===== config.mk =====
export PLATFORM = ihp-sg13g2
export DESIGN_NAME = csa_mul_iter
export DESIGN_NICKNAME = d
export VERILOG_FILES = /design/src/rtl/csa_mul_iter.sv
export SDC_FILE = /design/constraint.sdc
export NUM_CORES = 1
export LEC_CHECK = 0
export ABC_AREA = 1
export BUFFER_PORTS_ARGS = -buffer_cell sg13g2_buf_4
export CORE_ASPECT_RATIO = 1.25
export CORE_MARGIN = 22
export CORE_UTILIZATION = 50
export CTS_CLUSTER_SIZE = 8
export DETAILED_ROUTE_END_ITERATION = 7
export GPL_TIMING_DRIVEN = 0
export PLACE_DENSITY = 0.81
export SKIP_CTS_REPAIR_TIMING = 1
export SLEW_MARGIN = 10
export SYNTH_ARGS = -nofsm -noshare
export SYNTH_HDL_FRONTEND = slang
export SYNTH_SLANG_ARGS = --single-unit

===== constraint.sdc =====
create_clock -name clk -period 3.25 [get_ports clk]
set_input_delay 0.1625 -clock clk [delete_from_list [all_inputs] [get_ports clk]]
set_output_delay 0.1625 -clock clk [all_outputs]
set_load 0.1 [all_outputs]

===== src/rtl/csa_mul_iter.sv =====
// csa_mul_iter -- iterative multiplier built around a carry-save accumulator.
//
// Operands are captured on the accept edge as unsigned magnitudes plus a
// result sign. Then PP_PER_CYCLE partial products are folded into a redundant
// sum/carry pair on each of N = WIDTH/PP_PER_CYCLE edges, using only 3:2
// compressors. A single carry-propagate add and an optional negation on the
// RESOLVE edge produce the product, which is held until the consumer takes it.
//
// Ports:
//   clk        sole clock, rising edge
//   rst        synchronous, active-high reset
//   in_valid   operands and mode are presented
//   in_ready   block can accept operands (high only in IDLE)
//   a, b       multiplicand / multiplier, WIDTH bits
//   is_signed  1 = two's-complement operands, 0 = unsigned
//   out_valid  product is available (high only in DONE)
//   out_ready  consumer accepts the product
//   p          product, 2*WIDTH bits
module csa_mul_iter #(
  parameter int WIDTH        = 16,
  parameter int PP_PER_CYCLE = 2
) (
  input  logic                 clk,
  input  logic                 rst,
  input  logic                 in_valid,
  output logic                 in_ready,
  input  logic [WIDTH-1:0]     a,
  input  logic [WIDTH-1:0]     b,
  input  logic                 is_signed,
  output logic                 out_valid,
  input  logic                 out_ready,
  output logic [2*WIDTH-1:0]   p
);

  localparam int N  = WIDTH / PP_PER_CYCLE;
  localparam int PW = 2 * WIDTH;
  localparam int CW = (N > 1) ? $clog2(N) : 1;

  localparam logic [WIDTH-1:0] W_ONE    = 1;
  localparam logic [PW-1:0]    PW_ONE   = 1;
  localparam logic [CW-1:0]    CNT_ONE  = 1;
  localparam logic [CW-1:0]    CNT_LAST = CW'(N - 1);

  // Parameter sanity: refuse to elaborate a configuration we cannot build.
  generate
    if (WIDTH < 4) begin : g_bad_width
      $error("csa_mul_iter: WIDTH must be >= 4");
    end
    if (PP_PER_CYCLE < 1 || (WIDTH % PP_PER_CYCLE) != 0) begin : g_bad_pp
      $error("csa_mul_iter: PP_PER_CYCLE must divide WIDTH exactly");
    end
  endgenerate

  typedef enum logic [1:0] {IDLE, ACC, RESOLVE, DONE} state_t;

  state_t state_reg, state_next;

  logic [PW-1:0]    a_sh_reg;   // magnitude of a, pre-shifted to the next bit index
  logic [WIDTH-1:0] b_sh_reg;   // magnitude of b, LSB is the next multiplier bit
  logic             neg_reg;    // result sign
  logic [PW-1:0]    sum_reg;
  logic [PW-1:0]    carry_reg;
  logic [CW-1:0]    cnt_reg;
  logic [PW-1:0]    p_reg;

  // Magnitudes at accept. The WIDTH-bit unsigned result of ~x+1 holds
  // 2^(WIDTH-1) exactly, so the most negative operand needs no extra bit.
  logic [WIDTH-1:0] a_abs, b_abs;
  logic             neg_in;

  always_comb begin
    a_abs  = (is_signed && a[WIDTH-1]) ? (~a + W_ONE) : a;
    b_abs  = (is_signed && b[WIDTH-1]) ? (~b + W_ONE) : b;
    neg_in = is_signed & (a[WIDTH-1] ^ b[WIDTH-1]);
  end

  // Carry-save chain: each stage compresses (sum, carry, partial product)
  // into a new (sum, carry) pair. The bit shifted out of the top of the
  // carry is dropped; everything is modulo 2^PW and the true product fits.
  logic [PP_PER_CYCLE:0][PW-1:0]  s_chain;
  logic [PP_PER_CYCLE:0][PW-1:0]  c_chain;
  logic [PP_PER_CYCLE-1:0][PW-1:0] pp_vec;

  assign s_chain[0] = sum_reg;
  assign c_chain[0] = carry_reg;

  generate
    for (genvar gi = 0; gi < PP_PER_CYCLE; gi++) begin : g_csa
      assign pp_vec[gi]      = b_sh_reg[gi] ? (a_sh_reg << gi) : '0;
      assign s_chain[gi + 1] = s_chain[gi] ^ c_chain[gi] ^ pp_vec[gi];
      assign c_chain[gi + 1] = ((s_chain[gi] & c_chain[gi]) |
                                (s_chain[gi] & pp_vec[gi])  |
                                (c_chain[gi] & pp_vec[gi])) << 1;
    end
  endgenerate

  // Final resolution: the only carry-propagate adder in the block.
  logic [PW-1:0] total, result;

  always_comb begin
    total  = sum_reg + carry_reg;
    result = neg_reg ? (~total + PW_ONE) : total;  // -0 wraps to 0
  end

  // State register.
  always_ff @(posedge clk) begin
    if (rst) begin
      state_reg <= IDLE;
    end else begin
      state_reg <= state_next;
    end
  end

  // Next-state logic.
  always_comb begin
    state_next = state_reg;
    case (state_reg)
      IDLE:    if (in_valid) state_next = ACC;
      ACC:     if (cnt_reg == CNT_LAST) state_next = RESOLVE;
      RESOLVE: state_next = DONE;
      DONE:    if (out_ready) state_next = IDLE;
      default: state_next = IDLE;
    endcase
  end

  // Datapath.
  always_ff @(posedge clk) begin
    if (rst) begin
      a_sh_reg  <= '0;
      b_sh_reg  <= '0;
      neg_reg   <= 1'b0;
      sum_reg   <= '0;
      carry_reg <= '0;
      cnt_reg   <= '0;
      p_reg     <= '0;
    end else begin
      case (state_reg)
        IDLE: begin
          if (in_valid) begin
            a_sh_reg  <= {{WIDTH{1'b0}}, a_abs};
            b_sh_reg  <= b_abs;
            neg_reg   <= neg_in;
            sum_reg   <= '0;
            carry_reg <= '0;
            cnt_reg   <= '0;
          end
        end
        ACC: begin
          sum_reg   <= s_chain[PP_PER_CYCLE];
          carry_reg <= c_chain[PP_PER_CYCLE];
          a_sh_reg  <= a_sh_reg << PP_PER_CYCLE;
          b_sh_reg  <= b_sh_reg >> PP_PER_CYCLE;
          cnt_reg   <= cnt_reg + CNT_ONE;
        end
        RESOLVE: begin
          p_reg <= result;
        end
        default: ;
      endcase
    end
  end

  assign in_ready  = (state_reg == IDLE);
  assign out_valid = (state_reg == DONE);
  assign p         = p_reg;

endmodule

==> results of run 1 <==
## synthesized netlist by cell type
cell type and number:
nand2_2 17, a21oi_1 217, nand2b_1 9, nand2_1 335
nand3_1 55, xnor2_1 67, or3_1 7, buf_1 75
tiehi 1, nor3_2 3, a22oi_1 57, a21o_1 10
nor2_1 116, nand3b_1 22, xor2_1 29, dfrbpq_1 148
buf_2 1, and2_1 1, inv_1 101, nor2b_2 3
o21ai_1 99, a221oi_1 3, nor2b_1 16, inv_2 1
nor3_1 9, nand2b_2 1, nand4_1 10, nor2_2 5
or2_1 28
## kinds of logic after synthesis
logic type	share of synthesized area
AND/OR/NAND/NOR	0.2778
AO/OA/AOI/OAI	0.1968
buffers and inverters	0.05977
flip-flops	0.3902
XOR/XNOR	0.07500
other	0.0003906
## power breakdown
part	switching, mW	total (mW)	internal [mW]
registers	0.0353	2.62	2.59
clock network	0.656	2.13	1.47
logic	0.529	0.739	0.209
## tightest hold or removal path, delay by kind of cell
kind / cells / cell delay, ps
buffers and inverters: 2 / 100
AOI/OAI and AO/OA: 1 / 70
## area by class of cell
class / count / area share
Sequential cell: 148 / 0.3169
Buffer: 76 / 0.02417
Clock inverter: 12 / 0.002853
Tie cell: 148 / 0.04691
Clock buffer: 49 / 0.06569
Inverter: 102 / 0.02433
Multi-Input combinational cell: 1119 / 0.4472
Timing Repair Buffer: 153 / 0.07196
## routing by layer
layer | part of all wire | global-route usage | up-vias
Metal5 | 0.00081 | 0 | -
Metal4 | 0.067 | 0.006944 | 8
Metal3 | 0.42 | 0.1492 | 388
Metal2 | 0.52 | 0.2598 | 4922
Metal1 | - | - | 5496
## worst max-delay path by stage
stage                     startpoint     to  slack, ps  depth (start not counted)
after floorplan           sum_reg[2]  p[31]        700                         27
after global placement    sum_reg[2]  p[31]        270                         27
after detailed placement  sum_reg[2]  p[31]        220                         28
after CTS                 sum_reg[2]  p[31]        210                         28
after global routing      sum_reg[2]  p[31]        -40                         27
final                     sum_reg[2]  p[31]        140                         29
==> summary.md, run 1 <==
| Metric | Value |
|---|---|
| Wirelength, routed | `43.22 mm` |
| Crit path buffers/inverters | `2` |
| CP peak stage delay | `250 ps` |
| Final Hold Fails | `0` |
| Tot Pwr | `5.488 mW` |
| GRT Util Overall | `0.1007` |
| Ports | `71` |
| PwrDens | `239.7 nW/um2` |
| Grt ovf | `0` |
| Reg-to-Reg End | `p[31]` |
| Synth cell types | `29` |
| Core Rows | `56` |
| HPWL Detailed | `34.03 mm` |
| Fin nets | `approximately 1.8k` |
| Chip width | `~220 um` |
| Clk slew on worst S/H paths | `30 ps` |
| Worst path top cell family by delay | `simple AND/OR/NAND/NOR gates` |
| Vias in the first global route | `10.31k` |
| PortBufs | `69` |
| Clock Path Buffers | `3` |
| Drt pass-1 iters | `4` |
| Non-filler cells, final | `~1.8k` |
| R2r worst-path depth | `29` |
| Layout cell share with drive strength beyond 1 | `0.08854` |
| Setup Slack @ Placement | `224.7 ps` |
| CP arrival | `about 3400 ps` |
| Violated checks | `fanout limit` |
| Slew Limit Headroom | `0.8775` |
| Sum Neg Setup Slack | `0 ps` |
| Hold WS | `approximately 13 ps` |
| R2R setup slack | `140 ps` |
| Commonest cells after routing, fill and taps aside | `nand2_1 (332), a21oi_1 (217), buf_1 (154)` |
| Ant diodes | `0` |
| First-pass GRT wire length | `66.87 mm` |
| Core Util, Final | `0.6277` |
| Metal3 WL post-DR | `18.02 mm` |
| Area leader, netlist | `dfrbpq_1` |
| Starting Density | `0.5094` |
| Fillers | `1961` |
| Initial antenna violation count | `0` |
| Register area | `roughly 7300 um2` |
| Post-route design area | `around 23000 um2` |
| DR WL/cell | `23.92 um` |
| Slew @ Worst Pin | `307.2 ps` |
| Crit path time final | `3106 ps` |
| H-Tree Depth | `5` |
| Iter 0 DRT Violations | `730` |
| DRC Markers | `0` |
| Clock Sinks | `148` |
| Clk Latency, worst-skew pair | `~380 ps` |
| Largest net degree at the start of global routing | `17` |
| Post-Syn Area | `about 19000 um2` |
| Max Cap Viol | `0` |
| Clk_skew | `11.27 ps` |
| Lkg Pwr | `963.3 nW` |
| Main area contributors after synthesis | `dfrbpq_1 (39%), nand2_1 (13%), a21oi_1 (11%), xnor2_1 (5.2%), o21ai_1 (4.8%)` |
| Type of the worst min-delay path | `in2reg` |
| Hold Path Origin | `in_valid` |
| Post-synth top area share | `0.3902` |
| Max frequency | `0.3219 GHz` |
| TritonCTS clock tree | `built` |
| Max-fanout violation count | `1` |
| Mapped Cells | `1446` |
| CP Class | `reg2reg` |
| VDD IR-drop max | `~5000 uV` |
| # Taps | `0` |
| GPL Wtd Cong | `0.5377` |
| Mean post-synth cell area | `roughly 13 um2` |
| Root Buffer | `buf_8` |
| Setup Viol. Count Final | `0` |
| Metal4 WL | `approximately 2.9 mm` |
| TritonCTS Buffers | `49` |
| Max Slew Vio Count | `0` |
| Vias | `10.81k` |
| Commonest non-fill, non-tap cell in the layout | `nand2_1` |
| Crit start category | `register` |
| Worst path slowest cell | `nand4_1` |
| Sequential area share after synthesis | `0.3902` |
| Final worst-path cycle share | `0.9557` |
| CP Capture Type | `register` |
| Multi-input logic area | `just over 10000 um2` |
| Cell count after placement | `1725` |
| Status | `finished with violations` |
| Synthesized flop and latch total | `148` |
| CP max FO | `3` |
| CP required | `3510 ps` |
| DRT antenna net count | `0` |
| Metal2 WL | `22.28 mm` |
| Yosys warns | `1` |
| Slack of the critical path | `143.9 ps` |
| Vias per cell | `5.985` |
| Hold EP | `state_reg[0]` |
| Dpl cell area | `21110 um2` |
| Core box area | `around 36000 um2` |
| Die Span Y | `259.5 um` |
| Syn-to-layout area delta | `23.22%` |
| Reg2Reg Launch Point | `sum_reg[2]` |
| Die Area | `between 50000 and 60000 um2` |
| Hold Path Depth | `3` |
Power figures use the tool's default switching activity.
==> run 2: changes to the inputs <==
--- a/config.mk
+++ b/config.mk
@@ -9,11 +9,11 @@
 export BUFFER_PORTS_ARGS = -buffer_cell sg13g2_buf_4
 export CORE_ASPECT_RATIO = 1.25
 export CORE_MARGIN = 22
-export CORE_UTILIZATION = 50
+export CORE_UTILIZATION = 30
 export CTS_CLUSTER_SIZE = 8
 export DETAILED_ROUTE_END_ITERATION = 7
 export GPL_TIMING_DRIVEN = 0
-export PLACE_DENSITY = 0.81
+export PLACE_DENSITY = 0.57
 export SKIP_CTS_REPAIR_TIMING = 1
 export SLEW_MARGIN = 10
 export SYNTH_ARGS = -nofsm -noshare
==> summary.md, run 2 (synthesis results as in run 1) <==
| Metric | Value |
|---|---|
| Hold Path Origin | `in_valid` |
| Critical Path End | `p[31]` |
| Clock Sinks | `roughly 150` |
| Ports | `71` |
| Vias | `10.49k` |
| VDD IR-drop max | `~5500 uV` |
| Ant diodes | `0` |
| Gate power share | `0.136` |
| R2R setup slack | `~200 ps` |
| Share of power burned in registers | `0.474` |
| Max Slew Vio Count | `0` |
| HPWL Detailed | `37.09 mm` |
| Reg2Reg Launch Point | `carry_reg[2]` |
| Final Hold Fails | `0` |
| Clk Latency, worst-skew pair | `380 ps` |
| Largest net degree at the start of global routing | `17` |
| Grt peak-use layer | `Metal2` |
| R2r worst-path depth | `27` |
| Final worst-path cycle share | `0.9399` |
| GRT Util Overall | `0.07075` |
| Max frequency | `about 0.33 GHz` |
| CP Launch Point | `carry_reg[2]` |
| First-pass GRT wire length | `69.85 mm` |
| Lkg Pwr | `2468 nW` |
| # Taps | `0` |
| Clock Path Buffers | `3` |
| Chip width | `266.6 um` |
| Clk slew on worst S/H paths | `30 ps` |
| Root Buffer | `buf_8` |
| Setup Slack @ Placement | `68.78 ps` |
| Type of the worst min-delay path | `in2reg` |
| Drt pass-1 iters | `4` |
| Syn-to-layout area delta | `23.41%` |
| Die Span Y | `between 300 and 400 um` |
| Core Rows | `between 70 and 80` |
| PwrDens | `241.0 nW/um2` |
| TritonCTS Buffers | `49` |
| Fin nets | `1834` |
| CP Class | `reg2reg` |
| Switching share of power | `0.2270` |
| GPL Wtd Cong | `0.5067` |
| Max Cap Viol | `0` |
| Die Area | `roughly 86000 um2` |
| H-Tree Depth | `5` |
| Commonest cells after routing, fill and taps aside | `nand2_1 (330), a21oi_1 (217), buf_1 (153)` |
| TritonCTS clock tree | `built` |
| Sum Neg Setup Slack | `0 ps` |
| Int Power | `between 4 and 5 mW` |
| Max-fanout violation count | `1` |
| Slew Limit Headroom | `0.8727` |
| Grt ovf | `0` |
| CP required | `3500 ps` |
| CP Capture Type | `register` |
| Iter 0 DRT Violations | `569` |
| DRC Markers | `0` |
| Crit start category | `register` |
| Metal4 GRT Util | `0.001219` |
| CP arrival | `3310 ps` |
| Layout cell share with drive strength beyond 1 | `0.09131` |
| P_sw | `approximately 1.3 mW` |
| Metal3 usage | `0.1127` |
| DRT antenna net count | `0` |
| Setup Viol. Count Final | `0` |
| Clock share of power | `0.389` |
| Metal2 global-route usage | `0.1765` |
| Core box area | `61320 um2` |
| Status | `finished with violations` |
| DR WL/cell | `approximately 25 um` |
| Starting Density | `0.3030` |
| Slack of the critical path | `195.3 ps` |
| Crit path time final | `between 3000 and 4000 ps` |
| PortBufs | `a little under 70` |
| RSZ-0062 raised after global routing | `true` |
| Vias per cell | `a little under 6` |
| Violated checks | `fanout limit` |
| Core Util, Final | `0.3739` |
| Commonest non-fill, non-tap cell in the layout | `nand2_1` |
| Slew @ Worst Pin | `around 320 ps` |
| Initial antenna violation count | `0` |
| Wirelength, routed | `~46 mm` |
| Fillers | `4121` |
| Vias in the first global route | `between 10k and 15k` |
| Clk_skew | `12.72 ps` |
| Reg-to-Reg End | `p[31]` |
| CP max FO | `3` |
==> run 2: cell count changes in the layout (fill, tap and decap cells not counted), moves of 2 or more <==
| cell | previous run | this run |
|---|---|---|
| nand2_1 | 332 | 330 |
| nand2_2 | 20 | 22 |
| nor3_1 | 8 | 6 |
| nor3_2 | 4 | 6 |
==> run 2: critical path: stages, from the launching register on <==
cell	delay, ps
dfrbpq_2	200
nand2_2	70
o21ai_1	170
nand2_2	90
nand3_1	60
nand3_1	90
buf_4	100
nand2_2	40
nand2_2	50
nand2_2	50
nand3_1	90
nand2_2	60
xor2_1	170
nand3_1	160
nor3_2	130
nand3_1	150
nor3_2	150
nand3_1	130
nand2_2	60
nand3_1	120
nor2_2	100
nand4_1	110
buf_2	120
nor3_2	110
buf_8	100
nand3_1	90
nor2b_2	110
nor2b_2	40
==> run 2: cell type report <==
| cell class | count | area (um2) | share of cell area |
|---|---|---|---|
| flip-flops and latches | 148 | 7254 | 0.3163 |
| tie cells | 148 | 1074 | 0.04684 |
| repair buffers | 153 | 1662 | 0.07248 |
| clock buffers | 49 | 1504 | 0.06560 |
| plain buffers | 76 | 553.4 | 0.02413 |
| inverters | 102 | 557.0 | 0.02429 |
| multi-input cells | 1119 | 10260 | 0.4475 |
| clock inverters | 12 | 65.32 | 0.002849 |
==> run 2: worst min path at each step <==
stage	endpoint	slack (ps)	cells after the start
6_report	state_reg[0]	20	3
5_1_grt	a_sh_reg[9]	1	4
4_1_cts	b_sh_reg[15]	-40	3
3_5_place_dp	b_sh_reg[10]	290	2
3_3_place_gp	b_sh_reg[10]	290	2
2_1_floorplan	b_sh_reg[15]	280	2
==> run 2: per-stage QoR <==
step | hold WS (ps) | instances | instance area, um2 | power [mW]
6_report | 21.38 | 1807 | 22930 | 5.525
5_1_grt | 1.483 | 1807 | 22930 | 5.723
4_1_cts | -42.18 | 1787 | 22680 | 5.542
3_5_place_dp | 293.6 | 1726 | 21110 | 3.386
3_3_place_gp | 292.9 | 1662 | 20650 | 3.325
2_1_floorplan | 276.4 | 1593 | 19650 | 3.080
==> run 2: power groups by stage <==
| stage | registers [mW] | clock network [mW] | logic [mW] |
|---|---|---|---|
| 2_1_floorplan | 2.76 | 0 | 0.316 |
| 3_3_place_gp | 2.64 | 0 | 0.684 |
| 3_5_place_dp | 2.64 | 0 | 0.743 |
| 4_1_cts | 2.62 | 2.17 | 0.746 |
| 5_1_grt | 2.63 | 2.27 | 0.824 |
| 6_report | 2.62 | 2.15 | 0.754 |
==> run 2: layer usage <==
metal   wire (um)  part of all wire  vias to the layer above
Metal1          -                 -                     5496
Metal2      23860              0.52                     4753
Metal3      20480              0.45                      236
Metal4       1630             0.035                        2
Metal5         39           0.00085                        -
==> run 3: changes to the inputs <==
--- a/config.mk
+++ b/config.mk
@@ -7,8 +7,9 @@
 export LEC_CHECK = 0
 export ABC_AREA = 1
 export BUFFER_PORTS_ARGS = -buffer_cell sg13g2_buf_4
+export CAP_MARGIN = 40
 export CORE_ASPECT_RATIO = 1.25
-export CORE_MARGIN = 22
+export CORE_MARGIN = 35
 export CORE_UTILIZATION = 30
 export CTS_CLUSTER_SIZE = 8
 export DETAILED_ROUTE_END_ITERATION = 7
==> summary.md, run 3 (synthesis results as in run 1) <==
| Metric | Value |
|---|---|
| Slew Limit Headroom | `0.8666` |
| Core box area | `60480 um2` |
| Non-filler cells, final | `1812` |
| Drt pass-1 iters | `4` |
| Setup Viol. Count Final | `0` |
| Metal2 global-route usage | `0.1478` |
| RSZ-0062 raised after global routing | `true` |
| Die Area | `approximately 100000 um2` |
| Chip width | `292.6 um` |
| Tot Pwr | `roughly 5.5 mW` |
| Largest net degree at the start of global routing | `17` |
| Commonest non-fill, non-tap cell in the layout | `nand2_1` |
| # Taps | `0` |
| Commonest cells after routing, fill and taps aside | `nand2_1 (333), a21oi_1 (217), buf_1 (156)` |
| Max frequency | `roughly 0.32 GHz` |
| Type of the worst min-delay path | `in2reg` |
| Reg-to-Reg End | `p[31]` |
| Wirelength, routed | `47.26 mm` |
| Die Span Y | `348.3 um` |
| Vias in the first global route | `10.48k` |
| Most common cell on crit path | `nand2_2` |
| Worst path slowest cell | `dfrbpq_2` |
| CP Launch Point | `carry_reg[2]` |
| Hold Path Origin | `a[7]` |
| Grt peak-use layer | `Metal2` |
| GRT Util Overall | `0.06051` |
| Fin nets | `1839` |
| CP Class | `reg2reg` |
| DRC Markers | `0` |
| Lkg Pwr | `2423 nW` |
| H-Tree Depth | `5` |
| CP arrival | `3360 ps` |
| Core Rows | `72` |
| Final Hold Fails | `0` |
| Critical Path End | `p[31]` |
| Max Cap Viol | `0` |
| Crit start category | `register` |
| Starting Density | `0.3072` |
| Layout cell share with drive strength beyond 1 | `0.08885` |
| Crit path time final | `3103 ps` |
| DR WL/cell | `26.08 um` |
| CP Capture Type | `register` |
| Final worst-path cycle share | `0.9548` |
| VDD IR-drop max | `about 3300 uV` |
| PwrDens | `between 200 and 250 nW/um2` |
| First-pass GRT wire length | `71.01 mm` |
| Initial antenna violation count | `0` |
| Reg2Reg Launch Point | `carry_reg[2]` |
| Ant diodes | `0` |
| CP max FO | `3` |
| Clk_skew | `6.236 ps` |
| PortBufs | `69` |
| GPL Wtd Cong | `0.4934` |
| DRT antenna net count | `0` |
| Post-route design area | `22960 um2` |
| CP peak stage delay | `190 ps` |
| CP required | `3510 ps` |
| Dpl cell area | `~21000 um2` |
| Slew @ Worst Pin | `334.5 ps` |
| Iter 0 DRT Violations | `495` |
| Clk Latency, worst-skew pair | `380 ps` |
| Max-fanout violation count | `1` |
| Vias per cell | `between 5 and 6` |
| Syn-to-layout area delta | `23.59%` |
| Ports | `71` |
| Metal3 usage | `0.09801` |
| TritonCTS clock tree | `built` |
| Clock Path Buffers | `3` |
| Clk slew on worst S/H paths | `30 ps` |
| Metal4 GRT Util | `0.0008260` |
| Vias | `approximately 11k` |
| R2R setup slack | `150 ps` |
| Violated checks | `fanout limit` |
| Root Buffer | `buf_8` |
| Clock Sinks | `148` |
| HPWL Detailed | `38.13 mm` |
| Grt ovf | `0` |
| Cell count after placement | `~1.7k` |
| Status | `finished with violations` |
| TritonCTS Buffers | `49` |
| R2r worst-path depth | `28` |
| Max Slew Vio Count | `0` |
run 3: critical path, delay by kind of cell (launching register included):
| kind | cells | cell delay [ps] |
|---|---|---|
| buf+inv | 3 | 350 |
| xor+xnor | 1 | 140 |
| compound gates | 1 | 170 |
| simple gates | 23 | 2130 |
| flops | 1 | 190 |
run 3: stage by stage:
| stage | utilization | setup TNS [ps] | worst slack (ps) | hold WS [ps] |
|---|---|---|---|---|
| after floorplan | - | 0 | 704.6 | 276.4 |
| after global placement | 0.3414 | 0 | 94.15 | 292.6 |
| after detailed placement | 0.3491 | 0 | 104.4 | 293.4 |
| after CTS | 0.3750 | 0 | 66.76 | -54.75 |
| after global routing | 0.3797 | -135.8 | -82.93 | 0.8541 |
| final | 0.3797 | 0 | 147.0 | 32.79 |
run 3: area by class of cell:
cell class | instances | area, um2
repair buffers | 158 | 1709
tie cells | 148 | 1074
fillers | 4021 | 37520
multi-input cells | 1119 | 10250
clock inverters | 12 | 65.32
clock buffers | 49 | 1504
flip-flops and latches | 148 | 7256
inverters | 102 | 557.0
plain buffers | 76 | 553.4
run 3: report_power, final:
group | total, mW | internal, mW | switching, mW
combinational | 0.762 | 0.214 | 0.548
sequential | 2.62 | 2.59 | 0.0344
clock | 2.15 | 1.47 | 0.678
total | 5.53 | 4.27 | 1.26
run 3: layer usage:
metal | up-vias | wire, um | part of all wire
Metal3 | 194 | 20810 | 0.44
Metal2 | 4833 | 25090 | 0.53
Metal1 | 5521 | - | -
Metal5 | - | 20 | 0.00042
Metal4 | 4 | 1329 | 0.028
run 3: worst min-delay path by stage:
stage                         to  slack [ps]  depth (start not counted)
finish               a_sh_reg[7]          30                          4
global route        a_sh_reg[12]         0.9                          3
floorplan           b_sh_reg[15]         280                          2
detailed placement   b_sh_reg[9]         290                          2
global placement     b_sh_reg[9]         290                          2
CTS                 b_sh_reg[15]         -50                          3
